<file path="src/rtl/arb_pkg.sv">
// Shared types and defaults for the RAM arbiter slice.
//   owner_e     : read-return / last-grant owner (NONE, CPU, LDR)
//   arb_state_e : arbitration mode (RR, LOCKED)
//   ARB_ADDR_W / ARB_DATA_W : default RAM geometry used by the CPU top and RAM
//   WAIT_W      : width of the starvation counter (MAX_WAIT up to 15)
//   CONF_W      : width of the saturating conflict counter
package arb_pkg;

   localparam int unsigned ARB_ADDR_W = 8;
   localparam int unsigned ARB_DATA_W = 16;
   localparam int unsigned WAIT_W     = 4;
   localparam int unsigned CONF_W     = 8;

   typedef enum logic [1:0] {
      NONE = 2'd0,
      CPU  = 2'd1,
      LDR  = 2'd2
   } owner_e;

   typedef enum logic {
      RR     = 1'b0,
      LOCKED = 1'b1
   } arb_state_e;

endpackage

</file>
<file path="src/rtl/ram_arbiter_wait_counter.sv">
// Starvation counter for the loader burst lock.
// Ports:
//   clk_i  : clock
//   rst_i  : synchronous active-high reset
//   clr_i  : clear count (wins over increment)
//   inc_i  : count one more CPU-denied cycle
//   hit_o  : count has reached MAX_WAIT
module ram_arbiter_wait_counter
   import arb_pkg::*;
#(
   parameter int unsigned MAX_WAIT = 4
) (
   input  logic clk_i,
   input  logic rst_i,
   input  logic clr_i,
   input  logic inc_i,
   output logic hit_o
);

   localparam logic [WAIT_W-1:0] MAX_C = WAIT_W'(MAX_WAIT);

   logic [WAIT_W-1:0] cnt_q;
   logic [WAIT_W-1:0] cnt_d;

   assign hit_o = (cnt_q == MAX_C);

   always_comb begin
      cnt_d = cnt_q;
      if (clr_i) begin
         cnt_d = '0;
      end else if (inc_i && !hit_o) begin
         cnt_d = cnt_q + WAIT_W'(1);
      end
   end

   always_ff @(posedge clk_i) begin
      if (rst_i) begin
         cnt_q <= '0;
      end else begin
         cnt_q <= cnt_d;
      end
   end

endmodule

</file>
<file path="src/rtl/ram_arbiter.sv">
// Two-master arbiter in front of the single-port instruction/data RAM.
// Ports:
//   clk, rst                 : clock, synchronous active-high reset
//   cpu_req/we/addr/wdata    : CPU access request
//   cpu_gnt                  : CPU access issued this cycle
//   cpu_rvalid/rdata         : CPU read response (one cycle after grant)
//   ldr_req/we/lock/addr/wdata : loader request and burst lock
//   ldr_gnt                  : loader access issued this cycle
//   ldr_rvalid/rdata         : loader read response
//   ram_w_en, ram_r_addr, ram_w_addr, ram_w_data : RAM drive (granted access)
//   ram_r_data               : RAM read data, one cycle after address
//   conflict_cnt             : saturating count of cycles with both requesting
module ram_arbiter
   import arb_pkg::*;
#(
   parameter int unsigned ADDR_W   = ARB_ADDR_W,
   parameter int unsigned DATA_W   = ARB_DATA_W,
   parameter int unsigned MAX_WAIT = 4
) (
   input  logic              clk,
   input  logic              rst,
   input  logic              cpu_req,
   input  logic              cpu_we,
   input  logic [ADDR_W-1:0] cpu_addr,
   input  logic [DATA_W-1:0] cpu_wdata,
   output logic              cpu_gnt,
   output logic              cpu_rvalid,
   output logic [DATA_W-1:0] cpu_rdata,
   input  logic              ldr_req,
   input  logic              ldr_we,
   input  logic              ldr_lock,
   input  logic [ADDR_W-1:0] ldr_addr,
   input  logic [DATA_W-1:0] ldr_wdata,
   output logic              ldr_gnt,
   output logic              ldr_rvalid,
   output logic [DATA_W-1:0] ldr_rdata,
   output logic              ram_w_en,
   output logic [ADDR_W-1:0] ram_r_addr,
   output logic [ADDR_W-1:0] ram_w_addr,
   output logic [DATA_W-1:0] ram_w_data,
   input  logic [DATA_W-1:0] ram_r_data,
   output logic [CONF_W-1:0] conflict_cnt
);

   arb_state_e        state_q, state_d;
   owner_e            last_owner_q, last_owner_d;
   owner_e            rd_owner_q, rd_owner_d;
   logic [DATA_W-1:0] cpu_rdata_q, ldr_rdata_q;
   logic [CONF_W-1:0] conf_q;

   logic cpu_win, ldr_win;
   logic wait_hit, wait_inc, wait_clr;

   ram_arbiter_wait_counter #(
      .MAX_WAIT (MAX_WAIT)
   ) u_wait (
      .clk_i (clk),
      .rst_i (rst),
      .clr_i (wait_clr),
      .inc_i (wait_inc),
      .hit_o (wait_hit)
   );

   // Grant selection
   always_comb begin
      cpu_win = 1'b0;
      ldr_win = 1'b0;
      if (state_q == RR) begin
         if (cpu_req && ldr_req) begin
            if (last_owner_q == LDR) cpu_win = 1'b1;
            else                     ldr_win = 1'b1;
         end else begin
            cpu_win = cpu_req;
            ldr_win = ldr_req;
         end
      end else begin
         if (ldr_req) begin
            // Starvation guard overrides the lock for exactly one cycle.
            if (cpu_req && wait_hit) cpu_win = 1'b1;
            else                     ldr_win = 1'b1;
         end else begin
            cpu_win = cpu_req;
         end
      end
   end

   // Outputs, RAM drive and next state
   always_comb begin
      cpu_gnt      = cpu_win & ~rst;
      ldr_gnt      = ldr_win & ~rst;
      ram_w_en     = 1'b0;
      ram_r_addr   = '0;
      ram_w_addr   = '0;
      ram_w_data   = '0;
      state_d      = state_q;
      last_owner_d = last_owner_q;
      rd_owner_d   = NONE;

      if (cpu_gnt) begin
         ram_w_en     = cpu_we;
         ram_r_addr   = cpu_addr;
         ram_w_addr   = cpu_addr;
         ram_w_data   = cpu_wdata;
         last_owner_d = CPU;
         if (!cpu_we) rd_owner_d = CPU;
      end else if (ldr_gnt) begin
         ram_w_en     = ldr_we;
         ram_r_addr   = ldr_addr;
         ram_w_addr   = ldr_addr;
         ram_w_data   = ldr_wdata;
         last_owner_d = LDR;
         if (!ldr_we) rd_owner_d = LDR;
      end

      unique case (state_q)
         RR:      if (ldr_gnt && ldr_lock) state_d = LOCKED;
         LOCKED:  if (!ldr_lock)           state_d = RR;
         default: state_d = RR;
      endcase

      // The counter only lives while locked; leaving LOCKED starts the next
      // burst with a fresh budget.
      wait_inc = (state_q == LOCKED) && cpu_req && !cpu_gnt;
      wait_clr = cpu_gnt || (state_d == RR);

      cpu_rvalid = ~rst && (rd_owner_q == CPU);
      ldr_rvalid = ~rst && (rd_owner_q == LDR);
      cpu_rdata  = rst ? '0 : (cpu_rvalid ? ram_r_data : cpu_rdata_q);
      ldr_rdata  = rst ? '0 : (ldr_rvalid ? ram_r_data : ldr_rdata_q);
   end

   assign conflict_cnt = conf_q;

   always_ff @(posedge clk) begin
      if (rst) begin
         state_q      <= RR;
         last_owner_q <= LDR;
         rd_owner_q   <= NONE;
         cpu_rdata_q  <= '0;
         ldr_rdata_q  <= '0;
         conf_q       <= '0;
      end else begin
         state_q      <= state_d;
         last_owner_q <= last_owner_d;
         rd_owner_q   <= rd_owner_d;
         if (rd_owner_q == CPU) cpu_rdata_q <= ram_r_data;
         if (rd_owner_q == LDR) ldr_rdata_q <= ram_r_data;
         if (cpu_req && ldr_req && (conf_q != '1)) conf_q <= conf_q + 1'b1;
      end
   end

endmodule

</file>
<file path="config.mk">
export PLATFORM = asap7
export DESIGN_NAME = ram_arbiter
export DESIGN_NICKNAME = d
export VERILOG_FILES = /design/src/rtl/arb_pkg.sv /design/src/rtl/ram_arbiter_wait_counter.sv /design/src/rtl/ram_arbiter.sv
export SDC_FILE = /design/constraint.sdc
export NUM_CORES = 1
export LEC_CHECK = 0
export BUFFER_PORTS_ARGS = -buffer_cell BUFx2_ASAP7_75t_R
export CAP_MARGIN = 20
export CORE_AREA = 1.2 1.2 11.2 11.4
export CORNER = WC
export CTS_CLUSTER_SIZE = 14
export DETAILED_ROUTE_END_ITERATION = 16
export DIE_AREA = 0 0 12.4 12.6
export PLACE_DENSITY = 0.79
export SLEW_MARGIN = 20
export SYNTH_ARGS = -nofsm -noshare
export SYNTH_HDL_FRONTEND = slang
export SYNTH_SLANG_ARGS = --single-unit
export TNS_END_PERCENT = 30
</file>
<file path="constraint.sdc">
# times in ps, capacitances in fF
create_clock -name clk -period 385 [get_ports clk]
set_input_delay 19.25 -clock clk [delete_from_list [all_inputs] [get_ports clk]]
set_output_delay 19.25 -clock clk [all_outputs]
set_load 1 [all_outputs]
</file>
<file path="asap7_excerpts/config.mk">
# Excerpt of asap7/config.mk
# The design's config.mk overrides what is set with ?=.
export DONT_USE_CELLS          = *x1p*_ASAP7* *xp*_ASAP7*
export DONT_USE_CELLS          += SDF* ICG*
export IO_PLACER_H             ?= M4
export IO_PLACER_V             ?= M5
export MIN_ROUTING_LAYER       ?= M2
export MIN_CLK_ROUTING_LAYER   ?= M4
export MAX_ROUTING_LAYER       ?= M7
</file>
<file path="asap7_excerpts/tech.lef">
# Excerpt of asap7/lef/asap7_tech_1x_201209.lef
LAYER M2
  TYPE ROUTING ;
  DIRECTION HORIZONTAL ;
  WIDTH 0.018 ;
  PITCH 0.045 0.036 ;
END M2
LAYER M3
  TYPE ROUTING ;
  DIRECTION VERTICAL ;
  PITCH 0.036 ;
  WIDTH 0.018 ;
END M3
LAYER M4
  TYPE ROUTING ;
  DIRECTION HORIZONTAL ;
  PITCH 0.048 ;
  WIDTH 0.024 ;
END M4
LAYER M5
  TYPE ROUTING ;
  DIRECTION VERTICAL ;
  PITCH 0.048 ;
  WIDTH 0.024 ;
END M5
LAYER M6
  TYPE ROUTING ;
  DIRECTION HORIZONTAL ;
  PITCH 0.064 ;
  WIDTH 0.032 ;
END M6
LAYER M7
  TYPE ROUTING ;
  DIRECTION VERTICAL ;
  PITCH 0.064 ;
  WIDTH 0.032 ;
  TYPE ROUTING ;
  DIRECTION VERTICAL ;
END M7
# Excerpt of asap7/lef/asap7sc7p5t_28_R_1x_220121a.lef
SITE asap7sc7p5t
  CLASS CORE ;
  SIZE 0.054 BY 0.270 ;
END asap7sc7p5t
</file>
<file path="asap7_excerpts/setRC.tcl">
# Excerpt of asap7/setRC.tcl
# Resistance in kohm and capacitance in fF, per um of wire. Final timing uses extracted values instead.
set_layer_rc -layer M2 -resistance 4.62311E-02 -capacitance 1.84542E-01
set_layer_rc -layer M3 -resistance 3.63251E-02 -capacitance 1.53955E-01
set_layer_rc -layer M4 -resistance 2.03083E-02 -capacitance 1.89434E-01
set_layer_rc -layer M5 -resistance 1.93005E-02 -capacitance 1.71593E-01
set_layer_rc -layer M6 -resistance 1.18619E-02 -capacitance 1.76146E-01
set_layer_rc -layer M7 -resistance 1.25311E-02 -capacitance 1.47030E-01
set_wire_rc -signal -resistance 3.23151E-02 -capacitance 1.73323E-01
set_wire_rc -clock -resistance 5.13971E-02 -capacitance 1.44549E-01
</file>
<file path="asap7_excerpts/cells.lib">
/* An excerpt, not the whole library; the values are those that the flow read. Cells: for some kinds
   of gate, the type with the most instances after synthesis of the first run. Some cells of the
   worst setup path after layout of the first run are included. Delay tables are given for some arcs
   of that path, cut to the rows and columns near its slews and loads. Of an arc's conditions, only
   those that set its delay on the path are kept. All files have the units and conditions of the
   first. Everything else is left out. */
/* asap7/lib/NLDM/asap7sc7p5t_AO_RVT_SS_nldm_211120.lib.gz */
library (asap7sc7p5t_AO_RVT_SS_nldm_211120) {
  delay_model : table_lookup;
  capacitive_load_unit (1,ff);
  leakage_power_unit : "1pW";
  time_unit : "1ps";
  voltage_unit : "1V";
  nom_temperature : 100;
  nom_voltage : 0.63;
  operating_conditions (PVT_0P63V_100C) {
    process : 1;
    temperature : 100;
    voltage : 0.63;
  }
  lu_table_template (delay_template_7x7_x1) {
    variable_1 : input_net_transition;
    variable_2 : total_output_net_capacitance;
  }
  cell (AO22x2_ASAP7_75t_R) {
    area : 0.1458;
    pin (Y) {
      direction : output;
      function : "(A1 * A2) + (B1 * B2)";
      timing () {
        related_pin : "A2";
        timing_sense : positive_unate;
        timing_type : combinational;
        when : "(A1 * !B1 * B2)";
        cell_fall (delay_template_7x7_x1) {
          index_1 ("10, 20, 40, 80");
          index_2 ("1.44, 2.88, 5.76");
          values ( \
            "40.5313, 45.8939, 54.6635", \
            "42.9464, 48.324, 57.0963", \
            "47.7893, 53.1459, 61.8859", \
            "56.1129, 61.7025, 70.6729" \
          );
        }
      }
    }
    pin (A1) {
      direction : input;
      capacitance : 0.470834;
    }
    pin (A2) {
      direction : input;
      capacitance : 0.516788;
    }
    pin (B1) {
      direction : input;
      capacitance : 0.504317;
    }
    pin (B2) {
      direction : input;
      capacitance : 0.543511;
    }
  }
}
/* asap7/lib/NLDM/asap7sc7p5t_INVBUF_RVT_SS_nldm_220122.lib.gz */
library (asap7sc7p5t_INVBUF_RVT_SS_nldm_211120) {
  lu_table_template (delay_template_7x7_x1) {
    variable_1 : input_net_transition;
    variable_2 : total_output_net_capacitance;
  }
  cell (BUFx12f_ASAP7_75t_R) {
    area : 0.26244;
    pin (Y) {
      direction : output;
      function : "A";
      timing () {
        related_pin : "A";
        timing_sense : positive_unate;
        timing_type : combinational;
        cell_fall (delay_template_7x7_x1) {
          index_1 ("20, 40, 80");
          index_2 ("5.76, 11.52, 23.04");
          values ( \
            "29.0593, 32.5401, 38.3437", \
            "35.9052, 39.4659, 45.3064", \
            "45.8674, 49.6192, 55.7432" \
          );
        }
      }
    }
    pin (A) {
      direction : input;
      capacitance : 2.17579;
    }
  }
  cell (BUFx2_ASAP7_75t_R) {
    area : 0.0729;
    leakage_power () {
      value : 1885.9;
    }
    pin (Y) {
      direction : output;
      function : "A";
      timing () {
        related_pin : "A";
        timing_sense : positive_unate;
        timing_type : combinational;
        cell_fall (delay_template_7x7_x1) {
          index_1 ("10, 20, 40");
          index_2 ("1.44, 2.88");
          values ( \
            "29.3422, 33.9744", \
            "32.9584, 37.607", \
            "39.9892, 44.6455" \
          );
        }
      }
    }
    pin (A) {
      direction : input;
      capacitance : 0.5065;
    }
  }
}
/* asap7/lib/NLDM/asap7sc7p5t_OA_RVT_SS_nldm_211120.lib.gz */
library (asap7sc7p5t_OA_RVT_SS_nldm_211120) {
  lu_table_template (delay_template_7x7_x1) {
    variable_1 : input_net_transition;
    variable_2 : total_output_net_capacitance;
  }
  cell (OA211x2_ASAP7_75t_R) {
    area : 0.11664;
    leakage_power () {
      value : 2244.72;
    }
    pin (Y) {
      direction : output;
      function : "(A1 * B * C) + (A2 * B * C)";
    }
    pin (A1) {
      direction : input;
      capacitance : 0.452518;
    }
    pin (A2) {
      direction : input;
      capacitance : 0.481403;
    }
    pin (B) {
      direction : input;
      capacitance : 0.364942;
    }
    pin (C) {
      direction : input;
      capacitance : 0.375156;
    }
  }
  cell (OA21x2_ASAP7_75t_R) {
    area : 0.10206;
    pin (Y) {
      direction : output;
      function : "(A1 * B) + (A2 * B)";
      timing () {
        related_pin : "A1";
        timing_sense : positive_unate;
        timing_type : combinational;
        cell_fall (delay_template_7x7_x1) {
          index_1 ("20, 40");
          index_2 ("1.44, 2.88");
          values ( \
            "39.8877, 45.1951", \
            "44.634, 49.9064" \
          );
        }
      }
    }
    pin (A1) {
      direction : input;
      capacitance : 0.513005;
    }
    pin (A2) {
      direction : input;
      capacitance : 0.542924;
    }
    pin (B) {
      direction : input;
      capacitance : 0.531608;
    }
  }
}
/* asap7/lib/NLDM/asap7sc7p5t_SEQ_RVT_SS_nldm_220123.lib */
library (asap7sc7p5t_SEQ_RVT_SS_nldm_220123) {
  lu_table_template (delay_template_7x7) {
    variable_1 : input_net_transition;
    variable_2 : total_output_net_capacitance;
  }
  cell (DFFHQNx1_ASAP7_75t_R) {
    area : 0.2916;
    leakage_power () {
      value : 3148.24;
    }
    pin (QN) {
      direction : output;
      function : "IQN";
      timing () {
        related_pin : "CLK";
        timing_sense : non_unate;
        timing_type : rising_edge;
        cell_fall (delay_template_7x7) {
          index_1 ("20, 40, 80");
          index_2 ("0.72, 1.44, 2.88");
          values ( \
            "74.375, 82.6789, 95.7604", \
            "81.2066, 89.5065, 102.591", \
            "91.8459, 100.137, 113.216" \
          );
        }
      }
    }
    pin (CLK) {
      direction : input;
      capacitance : 0.446638;
    }
    pin (D) {
      direction : input;
      capacitance : 0.524726;
    }
    ff (IQN,IQNN) {
      clocked_on : "CLK";
      next_state : "!D";
    }
  }
}
/* asap7/lib/NLDM/asap7sc7p5t_SIMPLE_RVT_SS_nldm_211120.lib.gz */
library (asap7sc7p5t_SIMPLE_RVT_SS_nldm_211120) {
  lu_table_template (delay_template_7x7_x1) {
    variable_1 : input_net_transition;
    variable_2 : total_output_net_capacitance;
  }
  cell (AND2x2_ASAP7_75t_R) {
    area : 0.08748;
    pin (Y) {
      direction : output;
      function : "(A * B)";
      timing () {
        related_pin : "B";
        timing_sense : positive_unate;
        timing_type : combinational;
        cell_fall (delay_template_7x7_x1) {
          index_1 ("40, 80");
          index_2 ("1.44, 2.88");
          values ( \
            "40.9098, 45.5245", \
            "52.0512, 57.0897" \
          );
        }
      }
    }
    pin (A) {
      direction : input;
      capacitance : 0.447496;
    }
    pin (B) {
      direction : input;
      capacitance : 0.490388;
    }
  }
  cell (NAND2x1_ASAP7_75t_R) {
    area : 0.08748;
    leakage_power () {
      value : 1019.9;
    }
    pin (Y) {
      direction : output;
      function : "(!A) + (!B)";
    }
    pin (A) {
      direction : input;
      capacitance : 0.924899;
    }
    pin (B) {
      direction : input;
      capacitance : 0.924444;
    }
  }
}
</file>
# The excerpt's cells in the synthesized netlist of the first run
# synth_cell_usage
cell,count,total_area_um2
BUFx2,90,6.561
OA211x2,68,7.932
DFFHQNx1,49,14.288
NAND2x1,38,3.324
AO22x2,18,2.624
AND2x2,8,0.700
OA21x2,4,0.408
BUFx12f,1,0.262
types not in the excerpt (24),76,7.363
total,352,43.463

# Cell delays on the worst setup path of the routed design of the first run
# Loads are pin plus wire capacitance. Wire resistance can move a delay away from a plain table lookup.
# layout_launch
path_type,flip-flop to output port
launch_clock_arrival_ps,83.6
# layout_arcs
cell,arc,edge_in_out,wire_delay_in_ps,input_slew_ps,fanout,load_cap_fF,arc_delay_ps,out_arrival_ps
DFFHQNx1,CLK to QN,rise to fall,0.0,64.7,3,1.76,98.9,182.5
AND2x2,B to Y,fall to fall,0.1,43.9,2,1.56,42.4,224.9
AO32x1,A3 to Y,fall to fall,0.1,16.2,2,1.76,54.7,279.7
OA21x2,A1 to Y,fall to fall,0.1,29.1,1,2.19,44.8,324.6
BUFx12f,A to Y,fall to fall,0.1,21.8,29,18.15,34.8,359.5
AO22x2,A2 to Y,fall to fall,3.8,28.7,2,1.51,45.3,408.5
BUFx2,A to Y,fall to fall,0.1,19.5,1,1.26,32.2,440.8
# layout_capture
arrival_ps,440.9
required_time_ps,365.8
path_slack_ps,-75.2

==> results of run 1 <==
[registers in the layout (all words and copies together) (netlist names)]
register,count
cpu_rdata_q,16
last_owner_q,2
state_q,1
ldr_rdata_q,16
u_wait.cnt_q,4
conflict_cnt,8
rd_owner_q,2
[metrics by stage]
step / TNS (ps) / area, um2 / power [mW] / hold WS (ps)
6_report: -3757 / 56.6 / 0.260 / 8.71
3_5_place_dp: 0 / 50.3 / 0.200 / 62.5
2_1_floorplan: -1.54 / 43.7 / 0.185 / 36.0
3_3_place_gp: 0 / 50.3 / 0.199 / 61.9
4_1_cts: -4194 / 55.3 / 0.261 / 0.0999
5_1_grt: -5321 / 56.6 / 0.270 / 0.0702
[worst max path at each step]
stage,start,end,slack [ps]
after global routing,u_wait.cnt_q[2]$_SDFFE_PP0P_,ram_r_addr[4],-98
after floorplan,u_wait.cnt_q[0]$_SDFFE_PP0P_,ram_w_addr[0],-0.2
after CTS,u_wait.cnt_q[1]$_SDFFE_PP0P_,ram_w_addr[7],-85
after detailed placement,u_wait.cnt_q[2]$_SDFFE_PP0P_,ram_w_addr[7],0.6
final,state_q$_SDFF_PP0_,ram_w_addr[7],-75
after global placement,u_wait.cnt_q[2]$_SDFFE_PP0P_,ram_r_addr[7],6
[power groups by stage]
stage          clock network [mW]  registers, mW  logic, mW
2_1_floorplan                   0          0.134     0.0518
3_3_place_gp                    0          0.134     0.0659
3_5_place_dp                    0          0.134     0.0666
4_1_cts                    0.0560          0.129     0.0758
5_1_grt                    0.0592          0.129     0.0817
6_report                   0.0534          0.129     0.0777
[layout by cell type (no fill, tap or decap), drive strengths merged]
cell and instances:
XNOR2 4, NOR3 5, BUF 223, OR5 2, NOR2 8, AO21 2, AOI211 2, AO32 1
AO22 25, NAND2 38, AND4 2, OR4 2, AND5 2, AND2 8, DFFHQN 49, OA21 4
AOI21 1, OR2 1, AND3 8, OA211 68, INV 21, OAI21 4, OR3 2
[metal layers]
layer,track usage,wire length (um)
M2,0.146,345
M3,0.141,448
M4,0.0493,131
M5,0.0226,48
M6,0,0
M7,0,0
[area by class of cell]
| class | count | share of cell area |
|---|---|---|
| well taps | 74 | 0.0381 |
| repair buffers | 216 | 0.293 |
| clock buffers | 7 | 0.00978 |
| flip-flops and latches | 49 | 0.252 |
| clock inverters | 1 | 0.00129 |
| multi-input cells | 189 | 0.389 |
| inverters | 20 | 0.0162 |
[worst min-delay path, stage by stage]
cell	delay (ps)
BUFx2	32
AND2x2	41
OAI21x1	18
AOI21x1	15
[what timing repair did]
item / in CTS / in global routing
pin swaps: 8 / 20
setup buffers: 6 / 1
gates resized for setup: 27 / 3
gates cloned: 3 / 0
endpoints found under the setup margin: 67 / 67
hold buffers: 32 / 16
endpoints found under the hold margin: 43 / 27
[logic make-up (layout without fill, tap and decap cells)]
family                    count (synthesis)  after routing  synth area share
AOI/OAI and AO/OA                       107            107             0.302
buffers and inverters                   117            244             0.192
and+or+nand+nor                          75             78             0.163
xor gates and xnor gates                  4              4            0.0148
DFF                                      49             49             0.329
==> results.md, run 1 <==
* Stages on the worst setup path at 6
* WP buf/inv at 2
* Net count, final at between 500 and 600
* Hpwl dp at approximately 720 um
* Routed wire per std cell at between 1.5 and 2 um
* R2r startpoint: conflict_cnt[3]$_SDFFE_PP0P_
* Mapped Cells at 352
* Clock Tree Root: BUFx2
* Final period utilization at 1.20
* Worst Max-Slew Pin Slew at about 170 ps
* Sequential Power Share at 0.496
* Area grow syn2layout at 30.3%
* Clock Path Buffers at 2
* CTS tree: built
* Final core utilization at 0.571
* PD cells at 4590 nW/um2
* Min cycle time layout at 460 ps
* Worst-Skew Late Latency at 84 ps
* Sequential Area at 14.3 um2
* Status: finished, violations left
* First DRT Iteration DRCs at 72
* MaxCap Viol Count at 0
* GPL Wtd Cong at 0.531
* CP Cell Sequence: AND2x2 > AO32x1 > OA21x2 > BUFx12f > AO22x2 > BUFx2
* Hold worst-path end: conflict_cnt[0]$_SDFFE_PP0P_
* Yosys warns at 1
* Placed cells at 490
* Ports at 148
* Top_reg_cell synth: DFFHQNx1
* Total grt overflow at 0
* Port Buffers at around 150
* First-pass GRT wire length at around 1.5 mm
* Fmax at 2170 MHz
* Ys async rst share at 0
* Clk network pwr share at 0.205
* Count of different cell masters after synthesis at 32
* Routed Antenna Nets at 0
* Int Pwr at around 190 uW
* Count leader, synth: BUFx2
* Synth cell count leaders: 90 x BUFx2, 68 x OA211x2, 49 x DFFHQNx1, 38 x NAND2x1, 19 x INVx1
* P_sw at 71.7 uW
* Post-Syn Nets at 423
* Register area share after synthesis at 0.329
* Req. time, crit path at 366 ps
* Clock transition at path regs at 67 ps
* Final wirelength at about 970 um
* Initial core utilization at 0.438
* Largest net degree at the start of global routing at 46
* Worst reg-to-reg path cell count at 4
* Worst hold stages at 4
* Finished Layout Cells at 556
* Final setup fails at 67
* Die width at 12.4 um
* Height of the die at 12.6 um
* CP max-delay cell: DFFHQNx1
* Drt drc at 0
* Worst vdd ir at 1700 uV
* Net Sw Frac at 0.276
* Hold Vio Cnt, Final at 0
* Fillers at about 500
* Dpl ws at 0.595 ps
* Synth area leader: DFFHQNx1
* Multi-input logic area at 22.0 um2
* Layout Skew at 8.17 ps
* Syn Area/Cell at 0.123 um2
* First-pass detailed-route iteration total at 3
* Total GRT Usage at 0.0729
* Die area at 156 um2
* Fin. max-slew vios at 0
* Worst slew margin at 0.482
* Synth top area cells: DFFHQNx1 33%, OA211x2 18%, BUFx2 15%
* Vias at 3521
* Family with the most delay on the worst path: compound AO/OA/AOI/OAI gates
* CP Class: reg2out
* RSZ-0062 raised after global routing: yes
* CTS Sinks at 49
* HP Class: in2reg
* Worst path arrival time at roughly 440 ps
* Critical Path Sink Type: primary output
* Synth Register Bits at 49
* Rows at 37
* Yosys top cell area share at 0.329
* Failing checks: setup timing
* Htree depth at 2
* # diodes at 0
* Setup crit start kind: flop
* Vias in the first global route at 3395
* Hold_sp: cpu_req
* Syn Std Cell Area at 43.5 um2
* Core area at 99.3 um2
* Fraction of layout cells with a size suffix above 1 at 0.703
* Comb pwr share at 0.299
* CP max stage delay at 99 ps
* Critical Path Fanout Max at 29
* LEAKAGE at between 700 and 800 nW
* Via density at 6.33
* Worst Slack Setup Final at -75.2 ps
* CTS Buf Count at 5
* FF-to-FF End: conflict_cnt[6]$_SDFFE_PP0P_
* Reg2Reg Setup Slack at roughly 16 ps
Power figures use the tool's default switching activity.
==> inputs of run 2 (changes only) <==
CORE_AREA = 1.2 1.2 10.8 11   (was 1.2 1.2 11.2 11.4)
DIE_AREA = 0 0 12 12.2   (was 0 0 12.4 12.6)
PLACE_DENSITY = 0.82   (was 0.79)
clock period = 480 ps   (was 385 ps; I/O delays follow)
==> results.md, run 2 (synthesis results as in run 1) <==
* Status: complete, no violations (was finished, violations left)
* Total Power at 229 uW (was 260 uW)
* Final wirelength at 991 um (was 973 um)
* Fin Setup TNS at 0 ps (was -3757 ps)
* Vias at 3479 (was 3521)
* Height of the die at 12.2 um (was 12.6 um)
* Clock Tree Root: BUFx2 (unchanged)
* Core area at 90.3 um2 (was 99.3 um2)
* CTS Sinks at 49 (unchanged)
* Worst-Skew Late Latency at 87 ps (was 84 ps)
* Req. time, crit path at 456 ps (was 366 ps)
* Die width at 12 um (was 12.4 um)
* First DRT Iteration DRCs at 65 (was 72)
* Htree depth at 2 (unchanged)
* Int Pwr at 169 uW (was 187 uW)
* M2 Wirelength at 366 um (was 345 um)
* Hold Vio Cnt, Final at 0 (unchanged)
* Net Sw Frac at 0.259 (was 0.276)
* CTS Buf Count at 5 (unchanged)
* Routed wire per std cell at 1.86 um (was 1.75 um)
* PD cells at 4170 nW/um2 (was 4590 nW/um2)
* Worst Slack Setup Final at 0.752 ps (was -75.2 ps)
* Ports at 148 (unchanged)
* M4 wire len at 162 um (was 131 um)
* Drt drc at 0 (unchanged)
* Final setup fails at 0 (was 67)
* Worst slew margin at 0.643 (was 0.482)
* Die area at 146 um2 (was 156 um2)
* Fraction of layout cells with a size suffix above 1 at 0.692 (was 0.703)
* Fin. max-slew vios at 0 (unchanged)
* Area grow syn2layout at 26.5% (was 30.3%)
* Largest net degree at the start of global routing at 49 (was 46)
* Commonest cells after routing, fill and taps aside: 167 x BUFx2, 68 x OA211x2, 49 x DFFHQNx1 (was 199 x BUFx2, 68 x OA211x2, 49 x DFFHQNx1)
* Final period utilization at 0.998
* Critical Path Sink Type: primary output (unchanged)
* Worst vdd ir at 1750 uV (was 1700 uV)
* Min Hold Slack at 6.61 ps (was 8.71 ps)
* LEAKAGE at 777 nW (was 791 nW)
* Final instance area at 55.0 um2 (was 56.6 um2)
* Clock transition at path regs at 76 ps (was 67 ps)
* M3 wire length at 423 um (was 448 um)
* Initial core utilization at 0.481 (was 0.438)
* CP Class: reg2out (unchanged)
* Min cycle time layout at 479 ps
* First-pass detailed-route iteration total at 2 (was 3)
* Rows at 35 (was 37)
* Setup crit start kind: flop (unchanged)
* HP Class: in2reg (unchanged)
* Via density at 6.51 (was 6.33)
* Total grt overflow at 0 (unchanged)
* Placed cells at 477 (was 490)
* RSZ-0062 raised after global routing: yes (unchanged)
* Layout Skew at 11.5 ps (was 8.17 ps)
* Final core utilization at 0.609 (was 0.571)
* First-pass GRT wire length at 1.58 mm (was 1.54 mm)
* Sequential Power Share at 0.451 (was 0.496)
* Worst path arrival time at 455 ps (was 441 ps)
* Comb pwr share at 0.266 (was 0.299)
* Net count, final at 534 (was 552)
* Finished Layout Cells at 534 (was 556)
* Commonest non-fill, non-tap cell in the layout: BUFx2 (unchanged)
* CTS tree: built (unchanged)
* Vias in the first global route at 3378 (was 3395)
* P_sw at 59.5 uW (was 71.7 uW)
* Sequential Area at 14.3 um2 (unchanged)
* Port Buffers at 147 (unchanged)
* Hpwl dp at 716 um (was 724 um)
* Worst Max-Slew Pin Slew at 114 ps (was 166 ps)
* GPL Wtd Cong at 0.553 (was 0.531)
* Total GRT Usage at 0.0793 (was 0.0729)
* Multi-input logic area at 21.2 um2 (was 22.0 um2)
* Post-DP Area at 49.3 um2 (was 50.3 um2)
* Fillers at 443 (was 490)
* Routed Antenna Nets at 0 (unchanged)
* Fmax at 2090 MHz
* MaxCap Viol Count at 0 (unchanged)
* Clock Path Buffers at 2 (unchanged)
* Dpl ws at 50.3 ps (was 0.595 ps)
* Clk network pwr share at 0.283 (was 0.205)
* Critical Path Fanout Max at 13 (was 29)
* # diodes at 0 (unchanged)
## run 2: changes by cell type in the layout (fill, tap and decap cells not counted), sizes merged
cell and change:
BUF -17, OA21 +2, NOR3 -3
## run 2: final timing paths
kind                                      from                            to  slack, ps  cells past startpoint
hold reg to reg   last_owner_q[1]$_SDFFE_PP1P_  last_owner_q[1]$_SDFFE_PP1P_        103                      2
setup / recovery  u_wait.cnt_q[0]$_SDFFE_PP0P_                 ram_w_data[0]        0.8                      6
hold / removal                         cpu_req  conflict_cnt[0]$_SDFFE_PP0P_          7                      4
setup reg to reg  conflict_cnt[0]$_SDFFE_PP0P_  conflict_cnt[6]$_SDFFE_PP0P_         90                      4
## run 2: area by class of cell
class                           instances  area share
Tap cell                               70      0.0371
Sequential cell                        49       0.260
Inverter                               20      0.0167
Clock buffer                            7      0.0183
Multi-Input combinational cell        188       0.386
Timing Repair Buffer                  199       0.280
Clock inverter                          1     0.00212
## run 2: worst max-delay path, cell delays in order, from the launching register on
cell	delay, ps
DFFHQNx1	99
AND2x2	38
AND5x2	76
NOR3x2	37
BUFx6f	42
AO22x1	41
BUFx2	31
## run 2: timing repair
| item | CTS | global route |
|---|---|---|
| hold buffers | 26 | 12 |
| pin swaps | 3 | 10 |
| gates resized for setup | 10 | 37 |
| endpoints found under the setup margin | 35 | 63 |
| hold endpoints to repair | 43 | 22 |
| setup buffers | 4 | 3 |
| cloned | 4 | 0 |
## run 2: metal layers
metal,global-route usage,share of wire
M2,0.160,0.37
M3,0.148,0.43
M4,0.0623,0.16
M5,0.0195,0.038
M6,0,0
M7,0,0
## run 2: power groups by stage
| stage | registers (mW) | logic [mW] | clock network (mW) |
|---|---|---|---|
| after floorplan | 0.107 | 0.0408 | 0 |
| after global placement | 0.108 | 0.0516 | 0 |
| after detailed placement | 0.108 | 0.0521 | 0 |
| after CTS | 0.104 | 0.0572 | 0.0664 |
| after global routing | 0.104 | 0.0641 | 0.0690 |
| final | 0.104 | 0.0610 | 0.0649 |
==> inputs of run 3 (changes only) <==
CORE_AREA = 1.2 1.2 14.5 14.7   (was 1.2 1.2 10.8 11)
DIE_AREA = 0 0 15.7 15.9   (was 0 0 12 12.2)
PLACE_DENSITY = 0.5   (was 0.82)
==> results.md, run 3 (synthesis results as in run 1) <==
* CTS tree: built (unchanged)
* # diodes at 0 (unchanged)
* Htree depth at 2 (unchanged)
* Total GRT Usage at 0.0484 (was 0.0793)
* Routed Antenna Nets at 0 (unchanged)
* Stages on the worst setup path at 6 (unchanged)
* RSZ-0062 raised after global routing: yes (unchanged)
* Fin Setup TNS at 0 ps (unchanged)
* CP max-delay cell: DFFHQNx1 (unchanged)
* Dpl ws at 51.1 ps (was 50.3 ps)
* Clock Path Buffers at 2 (unchanged)
* Total Power at 212 uW (was 229 uW)
* Vias at 3535 (was 3479)
* Hold_sp: ldr_req (was cpu_req)
* Via density at 6.49 (was 6.51)
* Placed cells at 505 (was 477)
* Sequential Area at 14.3 um2 (unchanged)
* M2 Wirelength at 453 um (was 366 um)
* MaxCap Viol Count at 0 (unchanged)
* Drt drc at 0 (unchanged)
* Ports at 148 (unchanged)
* Height of the die at 15.9 um (was 12.2 um)
* Finished Layout Cells at 545 (was 534)
* Worst Max-Slew Pin Slew at 110 ps (was 114 ps)
* Critical Path Fanout Max at 27 (was 13)
* Hpwl dp at 761 um (was 716 um)
* Final core utilization at 0.307 (was 0.609)
* First-pass detailed-route iteration total at 3 (was 2)
* Fraction of layout cells with a size suffix above 1 at 0.671 (was 0.692)
* Hold Vio Cnt, Final at 0 (unchanged)
* M3 wire length at 454 um (was 423 um)
* Worst reg-to-reg path cell count at 4 (unchanged)
* Multi-input logic area at 21.0 um2 (was 21.2 um2)
* Setup crit start kind: flop (unchanged)
* Clk network pwr share at 0.242 (was 0.283)
* Net count, final at 517 (was 534)
* Largest net degree at the start of global routing at 49 (unchanged)
* Net Sw Frac at 0.275 (was 0.259)
* Final period utilization at 0.986 (was 0.998)
* Worst-Skew Late Latency at 85 ps (was 87 ps)
* Clock transition at path regs at 42 ps (was 76 ps)
* Min cycle time layout at 474 ps (was 479 ps)
* Final instance area at 53.8 um2 (was 55.0 um2)
* Core area at 175 um2 (was 90.3 um2)
* GPL Wtd Cong at 0.533 (was 0.553)
* First DRT Iteration DRCs at 44 (was 65)
* Int Pwr at 153 uW (was 169 uW)
* Critical Path Sink Type: primary output (unchanged)
* LEAKAGE at 725 nW (was 777 nW)
* HP Class: in2reg (unchanged)
* Post-DP Area at 50.2 um2 (was 49.3 um2)
* Sequential Power Share at 0.488 (was 0.451)
* CP max stage delay at 86 ps (was 99 ps)
* Family with the most delay on the worst path: simple AND/OR/NAND/NOR gates (unchanged)
* Fmax at 2110 MHz (was 2090 MHz)
* Clock Tree Root: BUFx4 (was BUFx2)
* Final wirelength at 1.10 mm (was 991 um)
* Fillers at 811 (was 443)
* First-pass GRT wire length at 1.58 mm (about the same)
* Die area at 250 um2 (was 146 um2)
* Status: complete, no violations (unchanged)
* Worst Slack Setup Final at 6.49 ps (was 0.752 ps)
* Worst hold stages at 4 (unchanged)
* CTS Sinks at 49 (unchanged)
* Commonest non-fill, non-tap cell in the layout: BUFx2 (unchanged)
* Hold worst-path end: conflict_cnt[0]$_SDFFE_PP0P_ (unchanged)
* R2r startpoint: conflict_cnt[0]$_SDFFE_PP0P_ (unchanged)
* Worst path arrival time at 450 ps (was 455 ps)
* WP buf/inv at 2 (unchanged)
* Total grt overflow at 0 (unchanged)
* Min Hold Slack at 10.8 ps (was 6.61 ps)
* PD cells at 3940 nW/um2 (was 4170 nW/um2)
* Fin. max-slew vios at 0 (unchanged)
* Worst slew margin at 0.655 (was 0.643)
* P_sw at 58.2 uW (was 59.5 uW)
* Final setup fails at 0 (unchanged)
* Rows at 49 (was 35)
* CTS Buf Count at 5 (unchanged)
* Area grow syn2layout at 23.8% (was 26.5%)
* Comb pwr share at 0.271 (was 0.266)
* Port Buffers at 147 (unchanged)
* FF-to-FF End: conflict_cnt[6]$_SDFFE_PP0P_ (unchanged)
* Initial core utilization at 0.248 (was 0.481)
* Die width at 15.7 um (was 12 um)
* Routed wire per std cell at 2.01 um (was 1.86 um)
* Vias in the first global route at 3226 (was 3378)
* Worst setup startpoint: u_wait.cnt_q[1]$_SDFFE_PP0P_ (was u_wait.cnt_q[0]$_SDFFE_PP0P_)
* Worst vdd ir at 1070 uV (was 1750 uV)
* Reg2Reg Setup Slack at 96 ps (was 90 ps)
* CP Cell Sequence: AND2x2 > AND5x2 > NOR3x1 > BUFx6f > AO22x1 > BUFx2 (was AND2x2 > AND5x2 > NOR3x2 > BUFx6f > AO22x1 > BUFx2)
* Commonest cells after routing, fill and taps aside: 169 x BUFx2, 68 x OA211x2, 49 x DFFHQNx1 (was 167 x BUFx2, 68 x OA211x2, 49 x DFFHQNx1)
* Layout Skew at 5.24 ps (was 11.5 ps)
* M4 wire len at 115 um (was 162 um)
* CP Class: reg2out (unchanged)
* Req. time, crit path at 456 ps (about the same)
[run 3: cell count changes in the layout (fill, tap and decap cells not counted), moves of 2 or more]
cell,change
BUFx4f,+2
BUFx4,+7
AO22x2,-3
BUFx2,+2
BUFx6f,-2
AO22x1,+3
BUFx3,-23
[run 3: worst reg2reg max path, stage delays in order, from the launching register on]
cell and delay (ps):
DFFHQNx1 118, OR4x2 88, OR5x1 94, NAND2x1 24, AND3x2 44
[run 3: how the worst max path moves through the flow]
stage	to	slack (ps)
2_1_floorplan	ram_w_addr[0]	78
3_3_place_gp	ram_w_addr[7]	54
3_5_place_dp	ram_w_addr[7]	51
4_1_cts	cpu_rdata[13]	3
5_1_grt	ram_w_addr[7]	-14
6_report	ram_w_addr[7]	6
[run 3: per-layer routing]
metal,track usage,share of wire
M2,0.107,0.41
M5,0.0146,0.067
M6,0,0
M4,0.0301,0.10
M3,0.0859,0.41
M7,0,0
[run 3: timing repair]
action / 4_1_cts / 5_1_grt
setup buffers: 4 / 0
setup endpoints to repair: 34 / 63
cloned: 1 / 3
gates resized for setup: 3 / 15
hold buffers: 23 / 1
hold endpoints to repair: 38 / 1
pin swaps: 1 / 2
[run 3: final cells by class]
class	instances	area share
clock buffer	7	0.0130
clock inverter	1	0.00136
inverter	20	0.0168
multi-input combinational	187	0.390
sequential	49	0.266
tap	98	0.0531
timing repair buffer	183	0.260
[run 3: power groups by stage]
stage               Combinational [mW]  Clock, mW  Sequential [mW]
CTS                             0.0561     0.0536            0.103
global route                    0.0608     0.0563            0.104
global placement                0.0525          0            0.108
finish                          0.0574     0.0512            0.103
detailed placement              0.0526          0            0.108
floorplan                       0.0408          0            0.107
